[src/rtl/thumb_dec_pkg.sv]
// Shared types for the Thumb decode stage: op classes, decoded-field payload,
// BL/BLX opcode constants and the single-halfword decoder.
package thumb_dec_pkg;

  localparam int unsigned CLS_W = 5;

  localparam logic [3:0] REG_SP = 4'd13;
  localparam logic [3:0] REG_LR = 4'd14;
  localparam logic [3:0] REG_PC = 4'd15;

  localparam logic [4:0] OP_BL_PREFIX  = 5'b11110;
  localparam logic [4:0] OP_BL_SUFFIX  = 5'b11111;
  localparam logic [4:0] OP_BLX_SUFFIX = 5'b11101;

  typedef enum logic [CLS_W-1:0] {
    CLS_SHIFT_IMM = 5'd0,
    CLS_ALU_3OP   = 5'd1,
    CLS_ALU_IMM8  = 5'd2,
    CLS_ALU_REG   = 5'd3,
    CLS_HI_REG    = 5'd4,
    CLS_BX        = 5'd5,
    CLS_LDR_PC    = 5'd6,
    CLS_LDST_REG  = 5'd7,
    CLS_LDST_IMM  = 5'd8,
    CLS_LDST_SP   = 5'd9,
    CLS_ADR       = 5'd10,
    CLS_SP_ADJ    = 5'd11,
    CLS_PUSH_POP  = 5'd12,
    CLS_LDM_STM   = 5'd13,
    CLS_BCOND     = 5'd14,
    CLS_B         = 5'd15,
    CLS_BL        = 5'd16,
    CLS_SWI       = 5'd17,
    CLS_BKPT      = 5'd18,
    CLS_UNDEF     = 5'd19,
    CLS_BLX       = 5'd20
  } op_class_e;

  typedef struct packed {
    op_class_e   cls;
    logic [3:0]  rd;
    logic [3:0]  rn;
    logic [3:0]  rm;
    logic [31:0] imm;
    logic        len32;
    logic        undef;
  } dec_fields_t;

  // Classify one 16-bit halfword; BL/BLX halves decode as UNDEF here and are
  // paired by the stage itself.
  function automatic dec_fields_t decode16(input logic [15:0] hw);
    dec_fields_t f;
    f     = '0;
    f.cls = CLS_UNDEF;
    casez (hw[15:11])
      5'b00011: begin
        f.cls = CLS_ALU_3OP;
        f.rd  = {1'b0, hw[2:0]};
        f.rn  = {1'b0, hw[5:3]};
        if (hw[10]) f.imm = 32'(hw[8:6]);
        else        f.rm  = {1'b0, hw[8:6]};
      end
      5'b000??: begin
        f.cls = CLS_SHIFT_IMM;
        f.rd  = {1'b0, hw[2:0]};
        f.rm  = {1'b0, hw[5:3]};
        f.imm = 32'(hw[10:6]);
      end
      5'b001??: begin
        f.cls = CLS_ALU_IMM8;
        f.rd  = {1'b0, hw[10:8]};
        f.rn  = {1'b0, hw[10:8]};
        f.imm = 32'(hw[7:0]);
      end
      5'b01000: begin
        if (!hw[10]) begin
          f.cls = CLS_ALU_REG;
          f.rd  = {1'b0, hw[2:0]};
          f.rn  = {1'b0, hw[2:0]};
          f.rm  = {1'b0, hw[5:3]};
        end else if (hw[9:8] == 2'b11) begin
          f.cls = CLS_BX;
          f.rm  = hw[6:3];
        end else begin
          f.cls = CLS_HI_REG;
          f.rd  = {hw[7], hw[2:0]};
          f.rn  = {hw[7], hw[2:0]};
          f.rm  = hw[6:3];
        end
      end
      5'b01001: begin
        f.cls = CLS_LDR_PC;
        f.rd  = {1'b0, hw[10:8]};
        f.rn  = REG_PC;
        f.imm = 32'({hw[7:0], 2'b00});
      end
      5'b0101?: begin
        f.cls = CLS_LDST_REG;
        f.rd  = {1'b0, hw[2:0]};
        f.rn  = {1'b0, hw[5:3]};
        f.rm  = {1'b0, hw[8:6]};
      end
      5'b011??: begin
        // bit 12 selects byte (unscaled) versus word (x4) offset
        f.cls = CLS_LDST_IMM;
        f.rd  = {1'b0, hw[2:0]};
        f.rn  = {1'b0, hw[5:3]};
        f.imm = hw[12] ? 32'(hw[10:6]) : 32'({hw[10:6], 2'b00});
      end
      5'b1000?: begin
        f.cls = CLS_LDST_IMM;
        f.rd  = {1'b0, hw[2:0]};
        f.rn  = {1'b0, hw[5:3]};
        f.imm = 32'({hw[10:6], 1'b0});
      end
      5'b1001?: begin
        f.cls = CLS_LDST_SP;
        f.rd  = {1'b0, hw[10:8]};
        f.rn  = REG_SP;
        f.imm = 32'({hw[7:0], 2'b00});
      end
      5'b1010?: begin
        f.cls = CLS_ADR;
        f.rd  = {1'b0, hw[10:8]};
        f.rn  = hw[11] ? REG_SP : REG_PC;
        f.imm = 32'({hw[7:0], 2'b00});
      end
      5'b1011?: begin
        case (hw[11:8])
          4'b0000: begin
            f.cls = CLS_SP_ADJ;
            f.rd  = REG_SP;
            f.rn  = REG_SP;
            f.imm = 32'({hw[6:0], 2'b00});
          end
          4'b0100, 4'b0101, 4'b1100, 4'b1101: begin
            // R bit adds LR to a push or PC to a pop
            f.cls = CLS_PUSH_POP;
            f.rn  = REG_SP;
            f.imm = 32'({hw[11] & hw[8], ~hw[11] & hw[8], 6'b000000, hw[7:0]});
          end
          4'b1110: begin
            f.cls = CLS_BKPT;
            f.imm = 32'(hw[7:0]);
          end
          default: ;
        endcase
      end
      5'b1100?: begin
        f.cls = CLS_LDM_STM;
        f.rn  = {1'b0, hw[10:8]};
        f.imm = 32'(hw[7:0]);
      end
      5'b1101?: begin
        if (hw[11:8] == 4'b1111) begin
          f.cls = CLS_SWI;
          f.imm = 32'(hw[7:0]);
        end else if (hw[11:8] != 4'b1110) begin
          f.cls = CLS_BCOND;
          f.rd  = hw[11:8];
          f.imm = {{23{hw[7]}}, hw[7:0], 1'b0};
        end
      end
      5'b11100: begin
        f.cls = CLS_B;
        f.imm = {{20{hw[10]}}, hw[10:0], 1'b0};
      end
      default: ;
    endcase
    f.undef = (f.cls == CLS_UNDEF);
    return f;
  endfunction

endpackage

[src/rtl/thumb_hw_fifo.sv]
// Halfword + PC prefetch buffer: one push, pop of 0/1/2, head and head+1
// exposed, synchronous flush, registered ready.
module thumb_hw_fifo #(
  parameter int unsigned DEPTH = 4,
  parameter int unsigned PC_W  = 32,
  localparam int unsigned CNT_W = $clog2(DEPTH) + 1
) (
  input  logic             clk,
  input  logic             rst_n,
  input  logic             flush,
  input  logic             push_valid,
  output logic             push_ready,
  input  logic [15:0]      push_hw,
  input  logic [PC_W-1:0]  push_pc,
  input  logic [1:0]       pop,
  output logic [15:0]      head_hw,
  output logic [PC_W-1:0]  head_pc,
  output logic [15:0]      next_hw,
  output logic [PC_W-1:0]  next_pc,
  output logic [CNT_W-1:0] count
);

  localparam int unsigned AW = $clog2(DEPTH);

  logic [15:0]      mem_hw [DEPTH];
  logic [PC_W-1:0]  mem_pc [DEPTH];
  logic [AW-1:0]    wr_ptr, rd_ptr, rd_ptr_nx;
  logic [CNT_W-1:0] count_q, count_next_c;
  logic             ready_q;
  logic             push_c;

  assign push_c    = push_valid && ready_q && !flush;
  assign rd_ptr_nx = rd_ptr + AW'(1);

  always_comb begin
    count_next_c = count_q + CNT_W'(push_c) - CNT_W'(pop);
    if (flush) count_next_c = '0;
  end

  always_ff @(posedge clk or negedge rst_n) begin
    if (!rst_n) begin
      wr_ptr  <= '0;
      rd_ptr  <= '0;
      count_q <= '0;
      ready_q <= 1'b1;
    end else begin
      count_q <= count_next_c;
      ready_q <= (count_next_c < CNT_W'(DEPTH));
      if (flush) begin
        wr_ptr <= '0;
        rd_ptr <= '0;
      end else begin
        if (push_c) wr_ptr <= wr_ptr + AW'(1);
        rd_ptr <= rd_ptr + AW'(pop);
      end
    end
  end

  // Storage carries no reset; count qualifies every read.
  always_ff @(posedge clk) begin
    if (push_c) begin
      mem_hw[wr_ptr] <= push_hw;
      mem_pc[wr_ptr] <= push_pc;
    end
  end

  assign push_ready = ready_q;
  assign count      = count_q;
  assign head_hw    = mem_hw[rd_ptr];
  assign head_pc    = mem_pc[rd_ptr];
  assign next_hw    = mem_hw[rd_ptr_nx];
  assign next_pc    = mem_pc[rd_ptr_nx];

endmodule

[src/rtl/thumb_decode_stage.sv]
// Thumb decode stage: prefetch buffer, BL pair fusion, registered micro-op out.
// Optional: define THUMB_BLX_SUFFIX_EN to fuse prefix + 11101 suffix into BLX.
module thumb_decode_stage #(
  parameter int unsigned FIFO_DEPTH = 4,
  parameter int unsigned PC_W       = 32,
  parameter int unsigned CLS_W      = thumb_dec_pkg::CLS_W
) (
  input  logic             clk,
  input  logic             rst_n,
  input  logic             flush,
  input  logic             hw_valid,
  output logic             hw_ready,
  input  logic [15:0]      hw_data,
  input  logic [PC_W-1:0]  hw_pc,
  output logic             dec_valid,
  input  logic             dec_ready,
  output logic [CLS_W-1:0] dec_class,
  output logic [3:0]       dec_rd,
  output logic [3:0]       dec_rn,
  output logic [3:0]       dec_rm,
  output logic [31:0]      dec_imm,
  output logic [PC_W-1:0]  dec_pc,
  output logic             dec_len32,
  output logic             dec_undef
);
  import thumb_dec_pkg::*;

  localparam int unsigned CNT_W = $clog2(FIFO_DEPTH) + 1;

  logic [15:0]      head_hw, next_hw;
  logic [PC_W-1:0]  head_pc, next_pc;
  logic [CNT_W-1:0] count;
  logic [1:0]       pop_c;
  logic [1:0]       op_len_c;
  logic             have_op_c, load_c, pair_c;
  dec_fields_t      op_c;
  dec_fields_t      out_q;
  logic [PC_W-1:0]  out_pc_q;
  logic             out_valid_q;

  thumb_hw_fifo #(
    .DEPTH (FIFO_DEPTH),
    .PC_W  (PC_W)
  ) u_fifo (
    .clk        (clk),
    .rst_n      (rst_n),
    .flush      (flush),
    .push_valid (hw_valid),
    .push_ready (hw_ready),
    .push_hw    (hw_data),
    .push_pc    (hw_pc),
    .pop        (pop_c),
    .head_hw    (head_hw),
    .head_pc    (head_pc),
    .next_hw    (next_hw),
    .next_pc    (next_pc),
    .count      (count)
  );

  assign pair_c = (next_pc == head_pc + PC_W'(2));

  // Decode the head; a prefix waits for its partner before anything issues.
  always_comb begin
    op_c      = decode16(head_hw);
    have_op_c = (count != '0);
    op_len_c  = 2'd1;
    if (head_hw[15:11] == OP_BL_PREFIX) begin
      if (count < CNT_W'(2)) begin
        have_op_c = 1'b0;
      end else if (pair_c && next_hw[15:11] == OP_BL_SUFFIX) begin
        op_c       = '0;
        op_c.cls   = CLS_BL;
        op_c.rd    = REG_LR;
        op_c.imm   = {{9{head_hw[10]}}, head_hw[10:0], next_hw[10:0], 1'b0};
        op_c.len32 = 1'b1;
        op_len_c   = 2'd2;
      end
`ifdef THUMB_BLX_SUFFIX_EN
      else if (pair_c && next_hw[15:11] == OP_BLX_SUFFIX) begin
        op_c       = '0;
        op_c.cls   = CLS_BLX;
        op_c.rd    = REG_LR;
        op_c.imm   = {{9{head_hw[10]}}, head_hw[10:0], next_hw[10:1], 2'b00};
        op_c.len32 = 1'b1;
        op_len_c   = 2'd2;
      end
`endif
    end
    load_c = !flush && (!out_valid_q || dec_ready);
    pop_c  = (load_c && have_op_c) ? op_len_c : 2'd0;
  end

  always_ff @(posedge clk or negedge rst_n) begin
    if (!rst_n) begin
      out_valid_q <= 1'b0;
      out_q       <= '0;
      out_pc_q    <= '0;
    end else if (flush) begin
      out_valid_q <= 1'b0;
    end else if (load_c) begin
      out_valid_q <= have_op_c;
      if (have_op_c) begin
        out_q    <= op_c;
        out_pc_q <= head_pc;
      end
    end
  end

  assign dec_valid = out_valid_q;
  assign dec_class = CLS_W'(out_q.cls);
  assign dec_rd    = out_q.rd;
  assign dec_rn    = out_q.rn;
  assign dec_rm    = out_q.rm;
  assign dec_imm   = out_q.imm;
  assign dec_pc    = out_pc_q;
  assign dec_len32 = out_q.len32;
  assign dec_undef = out_q.undef;

endmodule

[config.mk]
export PLATFORM = asap7
export DESIGN_NAME = thumb_decode_stage
export DESIGN_NICKNAME = d
export VERILOG_FILES = /design/src/rtl/thumb_dec_pkg.sv /design/src/rtl/thumb_hw_fifo.sv /design/src/rtl/thumb_decode_stage.sv
export SDC_FILE = /design/constraint.sdc
export NUM_CORES = 1
export LEC_CHECK = 0
export ABC_AREA = 1
export BUFFER_PORTS_ARGS = -buffer_cell BUFx2_ASAP7_75t_R
export CAP_MARGIN = 20
export CORE_MARGIN = 1.5
export CORE_UTILIZATION = 39
export CORNER = WC
export CTS_CLUSTER_DIAMETER = 50
export CTS_CLUSTER_SIZE = 14
export DETAILED_ROUTE_END_ITERATION = 10
export GPL_TIMING_DRIVEN = 0
export PLACE_DENSITY_LB_ADDON = 0.3
export SKIP_LAST_GASP = 1
export SLEW_MARGIN = 20
export SYNTH_ARGS = -nofsm -noshare
export SYNTH_HDL_FRONTEND = slang
export SYNTH_SLANG_ARGS = --single-unit
[constraint.sdc]
# times in ps, capacitances in fF
create_clock -name clk -period 990 [get_ports clk]
set_clock_uncertainty 15 [all_clocks]
set_input_delay 49.5 -clock clk [delete_from_list [all_inputs] [get_ports clk]]
set_output_delay 49.5 -clock clk [all_outputs]
set_load 0.5 [all_outputs]
==> results by group, run 1 <==
Timing
  – Setup violations, final: 0
  – Fin. max-slew vios: 0
  – Worst slew pin tran: between 150 and 200 ps
  – Fin. Hold Viols: 0
  – RSZ-0062 raised after global routing: true
  – Fin worst setup slack: about 4.2 ps
  – Final Critical Period: a little under 1000 ps
  – Max Clk Rate: 1010 MHz
  – Period utilization: between 90% and 100%
  – Slew Limit Headroom: 43.3%
  – Setup TNS: 0 ps

Critical path
  – CP Class: reg2reg
  – CP arrival: about 1100 ps
  – Crit-path max FO: 6
  – Critical Path Sink Type: flop
  – Critical path required time: about 1100 ps
  – Setup crit start kind: flop

Pwr
  – VDD IR max: ~2.2 mV
  – Leakage: about 3700 nW
  – Power per standard cell area: around 7000 nW/um^2
  – Power, Total: 2.26 mW

Detailed routing
  – Via density: 7.15
  – Post-Route WL: 7.66 mm
  – Final ANT Viol Nets: 0
  – Pre-Repair DR Iteration Count: 4
  – DRC viols: 0
  – Drt first-iter violations: between 300 and 400
  – Vias post-DR: around 21000
  – Wire length per cell: 2.56 um

Yosys
  – Sequential-to-total area share from yosys stat: 32.4%
  – Post-synth cell types: between 40 and 50
  – Yosys reg bits: between 200 and 300
  – Compound-Gate Fraction of Synth Area: a little over a quarter
  – Main combinational cell family by area after synthesis: simple AND/OR/NAND/NOR gates
  – Synth warnings: 1
  – Synthesized area: 270 um^2
  – Simple-gate portion of the synthesized area: about 30%
  – Adder-cell area share of the yosys netlist: 0.0756%
  – Syn Area/Cell: ~0.12 um^2
  – Post-Synthesis Cells: approximately 2200
  – XOR/XNOR Fraction of Synth Area: between 2 and 3%

Clock network
  – CTS tree: built
  – Number of buffers created by CTS: 23
  – Clk sinks: around 280
  – Longest Clk Path Bufs: 3
  – CTS clk-pin slew, worst paths: between 20 and 25 ps
  – Latest clock arrival within the worst-skew pair: 137 ps
  – CTS H-tree depth: 1
  – Root Buffer: BUFx8

Layout
  – Share of post-route cells with drive strength above 1: a little under a third
  – # fillers: between 3000 and 4000
  – Ant. Diodes: 0
  – Synth-to-Final Area Change: 20.5%
  – Most common cell after layout, fill and taps aside: BUFx2
  – Most frequent cells in the layout: BUFx2, NOR2x1, AO21x1
  – Finished Cell Area: roughly 330 um^2
  – Multi-input combinational cell area: around 160 um^2
  – Register area: approximately 87 um^2
  – # nets final: about 2800

Placed design
  – Pre-CTS WS: -181 ps
  – I/O Buffers: 137
  – Routability cong.: 0.608
  – Dpl cell area: roughly 290 um^2
  – Final HPWL DP: roughly 5.9 mm

Floorplanning
  – Ports: 138
  – Die Area: around 860 um^2
  – Die X: approximately 29 um
  – Die H: around 29 um
  – Standard-cell rows: slightly below 100
  – Initial Util: about two fifths
  – Core ar.: 689 um^2

GRT
  – Largest net degree at the start of global routing: 39
  – Gr usage total: 10.4%
  – Global route overflow: 0
  – Vias in the first global route: 19800
  – First-pass GRT wire length: 11.3 mm

Outcome
  – Status: completed

Hold path
  – Hold Crit Class: in2reg

Job
  – Max-cap violations: 0
==> state kept, by name (all words and copies together), names as in the netlist <==
register / flops
dec_pc: 32
dec_class: 5
dec_rm: 4
dec_rd: 4
dec_undef: 1
u_fifo.rd_ptr: 2
dec_imm: 23
dec_len32: 1
u_fifo.count: 3
u_fifo.wr_ptr: 2
dec_valid: 1
dec_rn: 4
u_fifo.mem_hw: 64
u_fifo.push_ready: 1
u_fifo.mem_pc: 128
==> per-stage QoR <==
step	utilization (%)	hold slack, ps	std cells
final	47.2	3.25	2995
after CTS	46.8	1.65	2972
after global placement	42.2	68.4	2667
after detailed placement	42.3	48.6	2669
after global routing	47.2	4.45	2995
after floorplan	-	-8.34	2287
==> what timing repair did <==
item                                   in CTS  in global routing
gates resized for setup                    68                 28
endpoints found under the hold margin     283                  0
setup buffers                              60                 23
pin swaps                                  60                 38
setup endpoints to repair                  29                  2
gates cloned                                4                  0
hold buffers                              204                  0
==> layout make-up <==
type	count	area share, %
Clock buffer	34	2.49
Multi-Input combinational cell	1569	49.6
Clock inverter	1	0.0448
Sequential cell	275	26.9
Tie cell	83	1.12
Buffer	136	4.33
Tap cell	243	2.18
Inverter	224	3.12
Timing Repair Buffer	430	10.2
==> cells in the mapped netlist (all sizes together) <==
cell       count  area [um^2]
INV          224         10.0
NAND3         23         3.95
AOI221         4        0.816
XNOR2          7         1.14
DFFASRHQN     83         31.5
OAI22         54         7.87
OR4            1        0.102
AND2          40         3.56
AOI211         1        0.175
AOI21         47         5.48
TIEHI          1       0.0437
OR3           19         1.66
AND4           5        0.510
AO32           5        0.583
XOR2          38         6.09
OR5            1        0.117
OR2            9        0.787
FA             1        0.204
NOR3          13         2.08
AO221         26         3.79
AND5           3        0.350
OA211          4        0.467
BUF          136         12.8
AOI22         17         2.48
OA21          38         3.88
OA22          14         2.04
AO22           7        0.919
NOR2         542         48.7
DFFHQN       192         56.0
AND3          54         4.75
AO21         310         27.1
NAND2        149         14.1
OAI21        137         16.0
==> report_power, final <==
part / switching, mW / internal [mW] / total [mW]
registers: 0.120 / 0.477 / 0.598
clock network: 0.0971 / 0.133 / 0.230
logic: 0.774 / 0.658 / 1.43
total: 0.990 / 1.27 / 2.26
==> worst max-delay path: stages, from the launching register on <==
cell	delay, ps
DFFASRHQNx1	112
BUFx12	59
INVx8	16
BUFx12f	29
BUFx12f	30
BUFx4f	40
NOR2x2	34
BUFx2	53
AOI22x1	30
OAI21x1	22
XOR2x2	59
XNOR2x2	58
NAND2x1	19
NOR2x1	19
NAND2x1	21
NOR2x1	25
NAND2x1	27
NOR2x1	27
NAND2x2	30
AOI21x1	24
OAI21x1	32
FAx1	34
XOR2x2	63
INVx3	17
NOR2x2	19
INVx2	15
NAND2x2	16
==> per-layer routing <==
layer,wire length (um),vias to the layer above,track usage (%)
M3,3730,1345,21.6
M1,-,8210,-
M7,0,-,0.00647
M5,211,4,1.94
M6,5,0,0.00708
M4,879,179,2.62
M2,2840,11700,24.3
==> worst paths after layout <==
| path | slack [ps] | startpoint | cells after the start | endpoint |
|---|---|---|---|---|
| min in group asynchronous | 24 | rst_n | 5 | dec_imm[16]$_DFFE_PN0P_ |
| min reg2reg | 67 | dec_rm[3]$_DFFE_PN0P_ | 1 | dec_rm[3]$_DFFE_PN0P_ |
| max in group asynchronous | 794 | rst_n | 6 | dec_pc[10]$_DFFE_PN0P_ |
| max | 4 | u_fifo.rd_ptr[1]$_DFF_PN0_ | 26 | u_fifo.push_ready$_DFF_PN1_ |
| min | 3 | hw_valid | 6 | u_fifo.count[0]$_DFF_PN0_ |
| max reg2reg | 4 | u_fifo.rd_ptr[1]$_DFF_PN0_ | 26 | u_fifo.push_ready$_DFF_PN1_ |
==> cells by family after synthesis <==
kind of cell,after synthesis
buffers and inverters,360
adders and majority gates,1
xor gates and xnor gates,45
DFF,275
other,1
AOI/OAI and AO/OA,664
and+or+nand+nor,859
No activity file was read; power rests on OpenSTA's default activity.
==> run 2: changes to the inputs <==
--- a/config.mk
+++ b/config.mk
@@ -5,7 +5,6 @@
 export SDC_FILE = /design/constraint.sdc
 export NUM_CORES = 1
 export LEC_CHECK = 0
-export ABC_AREA = 1
 export BUFFER_PORTS_ARGS = -buffer_cell BUFx2_ASAP7_75t_R
 export CAP_MARGIN = 20
 export CORE_MARGIN = 1.5
==> run 2 against run 1 <==
Against the previous run: utilization down 0.059 points; cell area decreased by 6.0%; sequential power up 2%; synthesized cell count decreased by 11%; worst hold slack worse by 2.4 ps; synthesized area shrank 5.4%; fmax shrank 0.12%; combinational power down 4%; critical path type unchanged; sequential share of layout area rose by 1.7 points; die area fell by 4.9%; critical path depth shrank 7; worst setup slack got worse by 1.2 ps.
==> results by group, run 2 <==
Yosys
  – Post-Synthesis Cells: 1965 (-11%)
  – Yosys reg bits: 275 (unchanged)
  – Leading area contributor after synthesis: DFFHQNx1
  – Post-synth top area share: 21.9% (+1.2 points)
  – Syn Area/Cell: 0.130 um^2 (+6.1%)
  – Main synth FF type: DFFHQNx1
  – Synth cell count leaders: AO21x1, NOR2x1, DFFHQNx1
  – Async S/R FF share, synth: 30.2% (unchanged)
  – Sequential-to-total area share from yosys stat: 34.2% (+1.9 points)
  – Largest cells by area after synthesis: DFFHQNx1, DFFASRHQNx1, AO21x1
  – Synth warnings: 1 (unchanged)
  – Synthesized area: 255 um^2 (-5.4%)
  – Most common cell in the netlist: AO21x1
  – Post-synth cell types: 47 (+4.4%)

Critical path
  – Crit-path max FO: 10 (+4)
  – Top delay family on crit path: XOR/XNOR gates
  – Max incr delay on CP: 93 ps (-19 ps)
  – Critical Path Sink Type: flop
  – CP Class: reg2reg
  – CP arrival: 1071 ps (-2 ps)
  – Crit-path slowest cell: DFFASRHQNx1
  – CP dominant cell by count: XNOR2x2
  – R2r startpoint: u_fifo.rd_ptr[1]$_DFF_PN0_
  – Worst path buffer plus inverter count: 5 (-3)
  – Register-to-Register Path Depth: 19 (-27%)
  – Worst flop-to-flop path endpoint: u_fifo.push_ready$_DFF_PN1_
  – Setup crit start kind: flop
  – Crit-path cells: BUFx6f -> INVx2 -> BUFx6f -> BUFx12f -> BUFx6f -> AO211x2 -> OA21x2 -> XNOR2x2 -> XNOR2x2 -> NOR3x1 -> AND5x2 -> AND5x2 -> AO21x2 -> XNOR2x2 -> OR3x1 -> FAx1 -> XNOR2x2 -> XNOR2x2 -> OR2x2
  – CP Depth: 19 (-27%)
  – Critical path required time: 1074 ps (-4 ps)
  – R2r setup slk: 3 ps (about the same)

Floorplanning
  – Die Area: 817 um^2 (-4.9%)
  – Die H: 28.6 um (-2.5%)
  – Core ar.: 648 um^2 (-5.9%)
  – Die X: 28.6 um (-2.5%)
  – Standard-cell rows: 94 (-3.1%)
  – Ports: 138 (unchanged)
  – Initial Util: 39.4% (+0.19 points)

GRT
  – Vias in the first global route: 18300 (-7.4%)
  – Largest net degree at the start of global routing: 38 (-2.6%)
  – Gr usage total: 10.7% (+0.30 points)
  – Global route overflow: 0 (unchanged)
  – First-pass GRT wire length: 11.0 mm (-2.4%)

Layout
  – Most frequent cells in the layout: BUFx2, AO21x1, NOR2x1
  – # fillers: 3359 (-10%)
  – # nets final: 2495 (-11%)
  – Finished Cell Area: 306 um^2 (-6.0%)
  – Share of post-route cells with drive strength above 1: 45.1% (+15 points)
  – Synth-to-Final Area Change: 19.7%
  – Ant. Diodes: 0 (unchanged)
  – Multi-input combinational cell area: 152 um^2 (-5.6%)
  – Largest Register: u_fifo.mem_pc
  – Post-route insts no fill: 2686 (-10%)
  – Register area: 87.5 um^2 (unchanged)
  – Most common cell after layout, fill and taps aside: BUFx2
  – Max reg flops: 128 (unchanged)

Placed design
  – Final HPWL DP: 5.65 mm (-3.4%)
  – I/O Buffers: 136 (-0.73%)
  – Dpl cell area: 276 um^2 (-5.1%)
  – Dpl cells: 2421 (-9.3%)
  – Routability cong.: 0.615 (+1.1%)

Detailed routing
  – Wire length per cell: 2.83 um (+11%)
  – Drt first-iter violations: 407 (+6.5%)
  – Post-Route WL: 7.61 mm (-0.74%)
  – Vias post-DR: 20800 (-2.8%)
  – Pre-Repair DR Iteration Count: 4 (unchanged)
  – Via density: 7.75 (+8.4%)
  – DRC viols: 0 (unchanged)
  – Final ANT Viol Nets: 0 (unchanged)

Pwr
  – Power per standard cell area: 7220 nW/um^2 (+3.9%)
  – Leakage: 3490 nW (-6.8%)
  – VDD IR max: 1.84 mV (-16%)

Clock network
  – CTS tree: built
  – CTS H-tree depth: 1 (unchanged)
  – Root Buffer: BUFx8
  – Number of buffers created by CTS: 23 (unchanged)
  – Latest clock arrival within the worst-skew pair: 134 ps (-3 ps)
  – CTS clk-pin slew, worst paths: 21 ps (about the same)
  – Longest Clk Path Bufs: 3 (unchanged)
  – Clk sinks: 275 (unchanged)

Timing
  – Fin. max-slew vios: 0 (unchanged)
  – Setup violations, final: 0 (unchanged)
  – RSZ-0062 raised after global routing: true
  – Fin. Hold Viols: 0 (unchanged)
  – Final Critical Period: 987 ps (+1.16 ps)
  – Worst slew pin tran: 175 ps (-6.61 ps)
  – Period utilization: 99.7% (+0.12 points)
  – Slew Limit Headroom: 45.3% (+2.1 points)
  – Max Clk Rate: 1010 MHz (-0.12%)

Hold path
  – Hold Crit Class: in2async

Job
  – Max-cap violations: 0 (unchanged)

Outcome
  – Status: completed
-- run 2: cell count changes in the layout (fill, tap and decap cells not counted), moves of 45 or more --
cell / delta
OA21x2: +45
AO211x2: +53
XNOR2x2: +55
NOR2x1: -303
OA211x2: +61
INVx1: -85
OAI22x1: -50
AND2x2: +129
OAI21x1: -124
NOR2x2: -46
-- run 2: layer usage --
metal,wire [um],up-vias,track usage (%)
M1,-,7597,-
M3,3610,1519,21.6
M5,201,0,2.05
M2,2940,11500,26.0
M4,855,165,2.35
M6,0,0,0
M7,0,-,0
-- run 2: through the flow --
step                      hold slack, ps  setup TNS, ps  total power, mW  setup WS (ps)  util [%]
after floorplan                    -8.34              0             1.68           4.46         -
after global placement              70.3           -300             1.89           -131      42.5
after detailed placement            48.0           -299             1.90           -132      42.6
after CTS                         0.0324              0             2.18          0.146      46.7
after global routing               0.727          -15.4             2.28          -12.5      47.2
final                              0.831              0             2.21           3.06      47.2
-- run 2: final cells by class --
cell class | count | area share (%)
flip-flops and latches | 275 | 28.6
plain buffers | 149 | 4.56
well taps | 236 | 2.25
repair buffers | 369 | 9.05
inverters | 130 | 1.87
clock buffers | 34 | 2.65
tie cells | 83 | 1.19
multi-input cells | 1410 | 49.8
-- run 2: what timing repair did --
action / in CTS / in global routing
gates cloned: 2 / 1
endpoints found under the hold margin: 246 / 10
endpoints found under the setup margin: 3 / 2
setup buffers: 16 / 12
hold buffers: 197 / 3
pin swaps: 11 / 10
resized for setup: 73 / 39
-- run 2: worst max path at each step --
stage,startpoint,end,slack [ps]
after CTS,u_fifo.rd_ptr[1]$_DFF_PN0_,u_fifo.push_ready$_DFF_PN1_,0.1
after global routing,u_fifo.rd_ptr[1]$_DFF_PN0_,u_fifo.push_ready$_DFF_PN1_,-12
final,u_fifo.rd_ptr[1]$_DFF_PN0_,u_fifo.push_ready$_DFF_PN1_,3
after detailed placement,u_fifo.rd_ptr[1]$_DFF_PN0_,u_fifo.push_ready$_DFF_PN1_,-132
after floorplan,u_fifo.rd_ptr[1]$_DFF_PN0_,u_fifo.push_ready$_DFF_PN1_,4
after global placement,u_fifo.rd_ptr[1]$_DFF_PN0_,u_fifo.push_ready$_DFF_PN1_,-131
-- run 2: cell families after synthesis --
logic type,synth area share [%]
adders and majority gates,0.0799
AOI/OAI and AO/OA,29.9
buffers and inverters,6.69
other,0.0171
and+or+nand+nor,23.1
DFF,34.2
xor gates and xnor gates,5.97
-- run 2: power by group --
group	switching [mW]	internal (mW)
combinational	0.617	0.753
sequential	0.125	0.484
clock	0.0941	0.132
-- run 2: worst min-delay path, cell delays in order --
cell and delay (ps):
BUFx2 19, BUFx2 23, BUFx5 26, BUFx2 77
==> run 3: changes to the inputs <==
==> constraint.sdc (replaced) <==
# times in ps, capacitances in fF
create_clock -name clk -period 990 [get_ports clk]
set_clock_uncertainty 15 [all_clocks]
set_input_delay 198 -clock clk [delete_from_list [all_inputs] [get_ports clk]]
set_output_delay 198 -clock clk [all_outputs]
set_load 0.5 [all_outputs]
==> run 3 against run 2 <==
Against the previous run: die area did not move; non-clock buffer count fell by 201; via count fell by 4.5%; largest power group unchanged; cell count fell by 7.5%.
==> results by group, run 3 (synthesis gave the netlist of run 2 again) <==
Placed design
  – I/O Buffers: 136 (unchanged)
  – Routability cong.: 0.615 (unchanged)
  – Final HPWL DP: 5.65 mm (unchanged)
  – Pre-CTS WS: -132 ps (unchanged)

Detailed routing
  – Wire length per cell: 3.02 um (+6.8%)
  – Via density: 8.00 (+3.3%)
  – DRC viols: 0 (unchanged)
  – Final ANT Viol Nets: 0 (unchanged)
  – Pre-Repair DR Iteration Count: 4 (unchanged)
  – Post-Route WL: 7.51 mm (-1.2%)
  – Drt first-iter violations: 400 (-1.7%)
  – Vias post-DR: 19900 (-4.5%)

Critical path
  – R2r startpoint: u_fifo.rd_ptr[1]$_DFF_PN0_
  – Worst Setup SP: u_fifo.rd_ptr[1]$_DFF_PN0_
  – CP arrival: 1071 ps (about the same)
  – Max incr delay on CP: 93 ps (about the same)
  – Crit-path slowest cell: DFFASRHQNx1
  – Setup crit start kind: flop
  – CP dominant cell by count: XNOR2x2
  – CP Class: reg2reg
  – Crit-path cells: BUFx6f -> BUFx12f -> BUFx12f -> AND2x2 -> AO211x2 -> AOI22x1 -> AND3x4 -> AND4x2 -> XNOR2x2 -> AND5x2 -> AND5x2 -> AO21x2 -> XNOR2x2 -> OR3x1 -> FAx1 -> XNOR2x2 -> XNOR2x2 -> OR2x2
  – Crit-path max FO: 10 (unchanged)
  – Critical Path Sink Type: flop
  – Critical path required time: 1074 ps (about the same)

GRT
  – Gr usage total: 10.6% (-0.14 points)
  – Vias in the first global route: 17400 (-5.2%)
  – First-pass GRT wire length: 10.8 mm (-2.1%)
  – Global route overflow: 0 (unchanged)
  – Largest net degree at the start of global routing: 38 (unchanged)

Layout
  – Synth-to-Final Area Change: 14.1%
  – Largest Register: u_fifo.mem_pc
  – Max reg flops: 128 (unchanged)
  – Most frequent cells in the layout: AO21x1, BUFx2, NOR2x1
  – Most common cell after layout, fill and taps aside: AO21x1
  – # nets final: 2294 (-8.1%)
  – # fillers: 3261 (-2.9%)
  – Ant. Diodes: 0 (unchanged)
  – Share of post-route cells with drive strength above 1: 40.2% (-4.9 points)

Floorplanning
  – Die X: 28.6 um (unchanged)
  – Die H: 28.6 um (unchanged)
  – Core ar.: 648 um^2 (unchanged)
  – Standard-cell rows: 94 (unchanged)
  – Initial Util: 39.4% (unchanged)
  – Ports: 138 (unchanged)
  – Die Area: 817 um^2 (unchanged)

Clock network
  – Latest clock arrival within the worst-skew pair: 134 ps (about the same)
  – Number of buffers created by CTS: 23 (unchanged)
  – CTS tree: built
  – CTS clk-pin slew, worst paths: 21 ps (about the same)
  – CTS H-tree depth: 1 (unchanged)
  – Clk sinks: 275 (unchanged)
  – Root Buffer: BUFx8
  – Longest Clk Path Bufs: 3 (unchanged)

Timing
  – Slew Limit Headroom: 45.4% (+0.060 points)
  – Fin. max-slew vios: 0 (unchanged)
  – Worst slew pin tran: 175 ps (-0.192 ps)
  – Setup violations, final: 0 (unchanged)
  – Fin worst setup slack: 3.34 ps (+0.277 ps)
  – Final Critical Period: 987 ps (-0.277 ps)
  – Max Clk Rate: 1010 MHz (about the same)
  – RSZ-0062 raised after global routing: true
  – Fin. Hold Viols: 0 (unchanged)
  – Setup TNS: 0 ps (unchanged)
  – Period utilization: 99.7% (about the same)

Pwr
  – VDD IR max: 1.84 mV (about the same)
  – Comb pwr share: 61.6% (-0.5 points)
  – Clock share of power: 10.4% (+0.2 points)
  – Leakage: 3300 nW (-5.5%)
  – Sequential Power Share: 28.0% (+0.4 points)
  – Internal: 1.35 mW (-1.6%)
  – Power per standard cell area: 7470 nW/um^2 (+3.4%)
  – Net Sw Frac: 38.0% (+0.098 points)
  – Sw Pwr: 0.826 mW (-1.2%)

Hold path
  – Hold Crit Class: in2async

Outcome
  – Status: completed

Job
  – Max-cap violations: 0 (unchanged)
-- run 3: layout make-up --
cell class / count / area (um^2) / area share, %
clock buffer: 34 / 8.11 / 2.78
multi-input combinational: 1410 / 152 / 52.3
tie: 83 / 3.63 / 1.25
tap: 236 / 6.88 / 2.36
inverter: 130 / 5.72 / 1.96
buffer: 149 / 14.0 / 4.80
sequential: 275 / 87.5 / 30.0
timing repair buffer: 168 / 13.1 / 4.49
-- run 3: layer usage --
layer,track usage [%],vias up,routed length [um]
M6,0,0,0
M7,0,-,0
M5,2.14,0,214
M1,-,7195,-
M3,21.0,1388,3500
M4,2.95,161,879
M2,25.4,11100,2920
-- run 3: final timing paths --
check	slack (ps)	endpoint	depth (start not counted)
worst max-delay path	3	u_fifo.push_ready$_DFF_PN1_	18
worst min-delay path	57	dec_imm[4]$_DFFE_PN0P_	1
worst max register to register	3	u_fifo.push_ready$_DFF_PN1_	18
worst min register to register	71	dec_rn[3]$_DFFE_PN0P_	1
max in group asynchronous	746	u_fifo.push_ready$_DFF_PN1_	3
min in group clk	71	dec_rn[3]$_DFFE_PN0P_	1
-- run 3: critical path: cells and delay by family, from the launching register on --
family	cells	cell delay, ps
flops	1	93
fa+ha+maj	1	38
buf+inv	3	102
simple gates	7	354
xor+xnor	4	208
compound gates	3	130
-- run 3: stage by stage --
| step | area, um^2 | std cells | total power [mW] | utilization, % | hold WS, ps |
|---|---|---|---|---|---|
| 2_1_floorplan | 259 | 2047 | 1.68 | - | 65.5 |
| 3_3_place_gp | 276 | 2419 | 1.89 | 42.5 | 70.3 |
| 3_5_place_dp | 276 | 2421 | 1.90 | 42.6 | 71.1 |
| 4_1_cts | 288 | 2473 | 2.15 | 44.4 | 52.8 |
| 5_1_grt | 291 | 2485 | 2.24 | 44.9 | 49.6 |
| 6_report | 291 | 2485 | 2.18 | 44.9 | 56.6 |
-- run 3: power groups by stage --
stage / clock network, mW / logic [mW] / registers, mW
6_report: 0.226 / 1.34 / 0.610
3_5_place_dp: 0 / 1.29 / 0.614
3_3_place_gp: 0 / 1.28 / 0.612
5_1_grt: 0.237 / 1.39 / 0.618
4_1_cts: 0.228 / 1.31 / 0.608
2_1_floorplan: 0 / 1.09 / 0.595
-- run 3: timing repair --
item,in CTS,in global routing
hold buffers,0,0
pin swaps,11,12
setup buffers,16,10
cloned,2,2
endpoints found under the setup margin,3,2
resized for setup,73,44
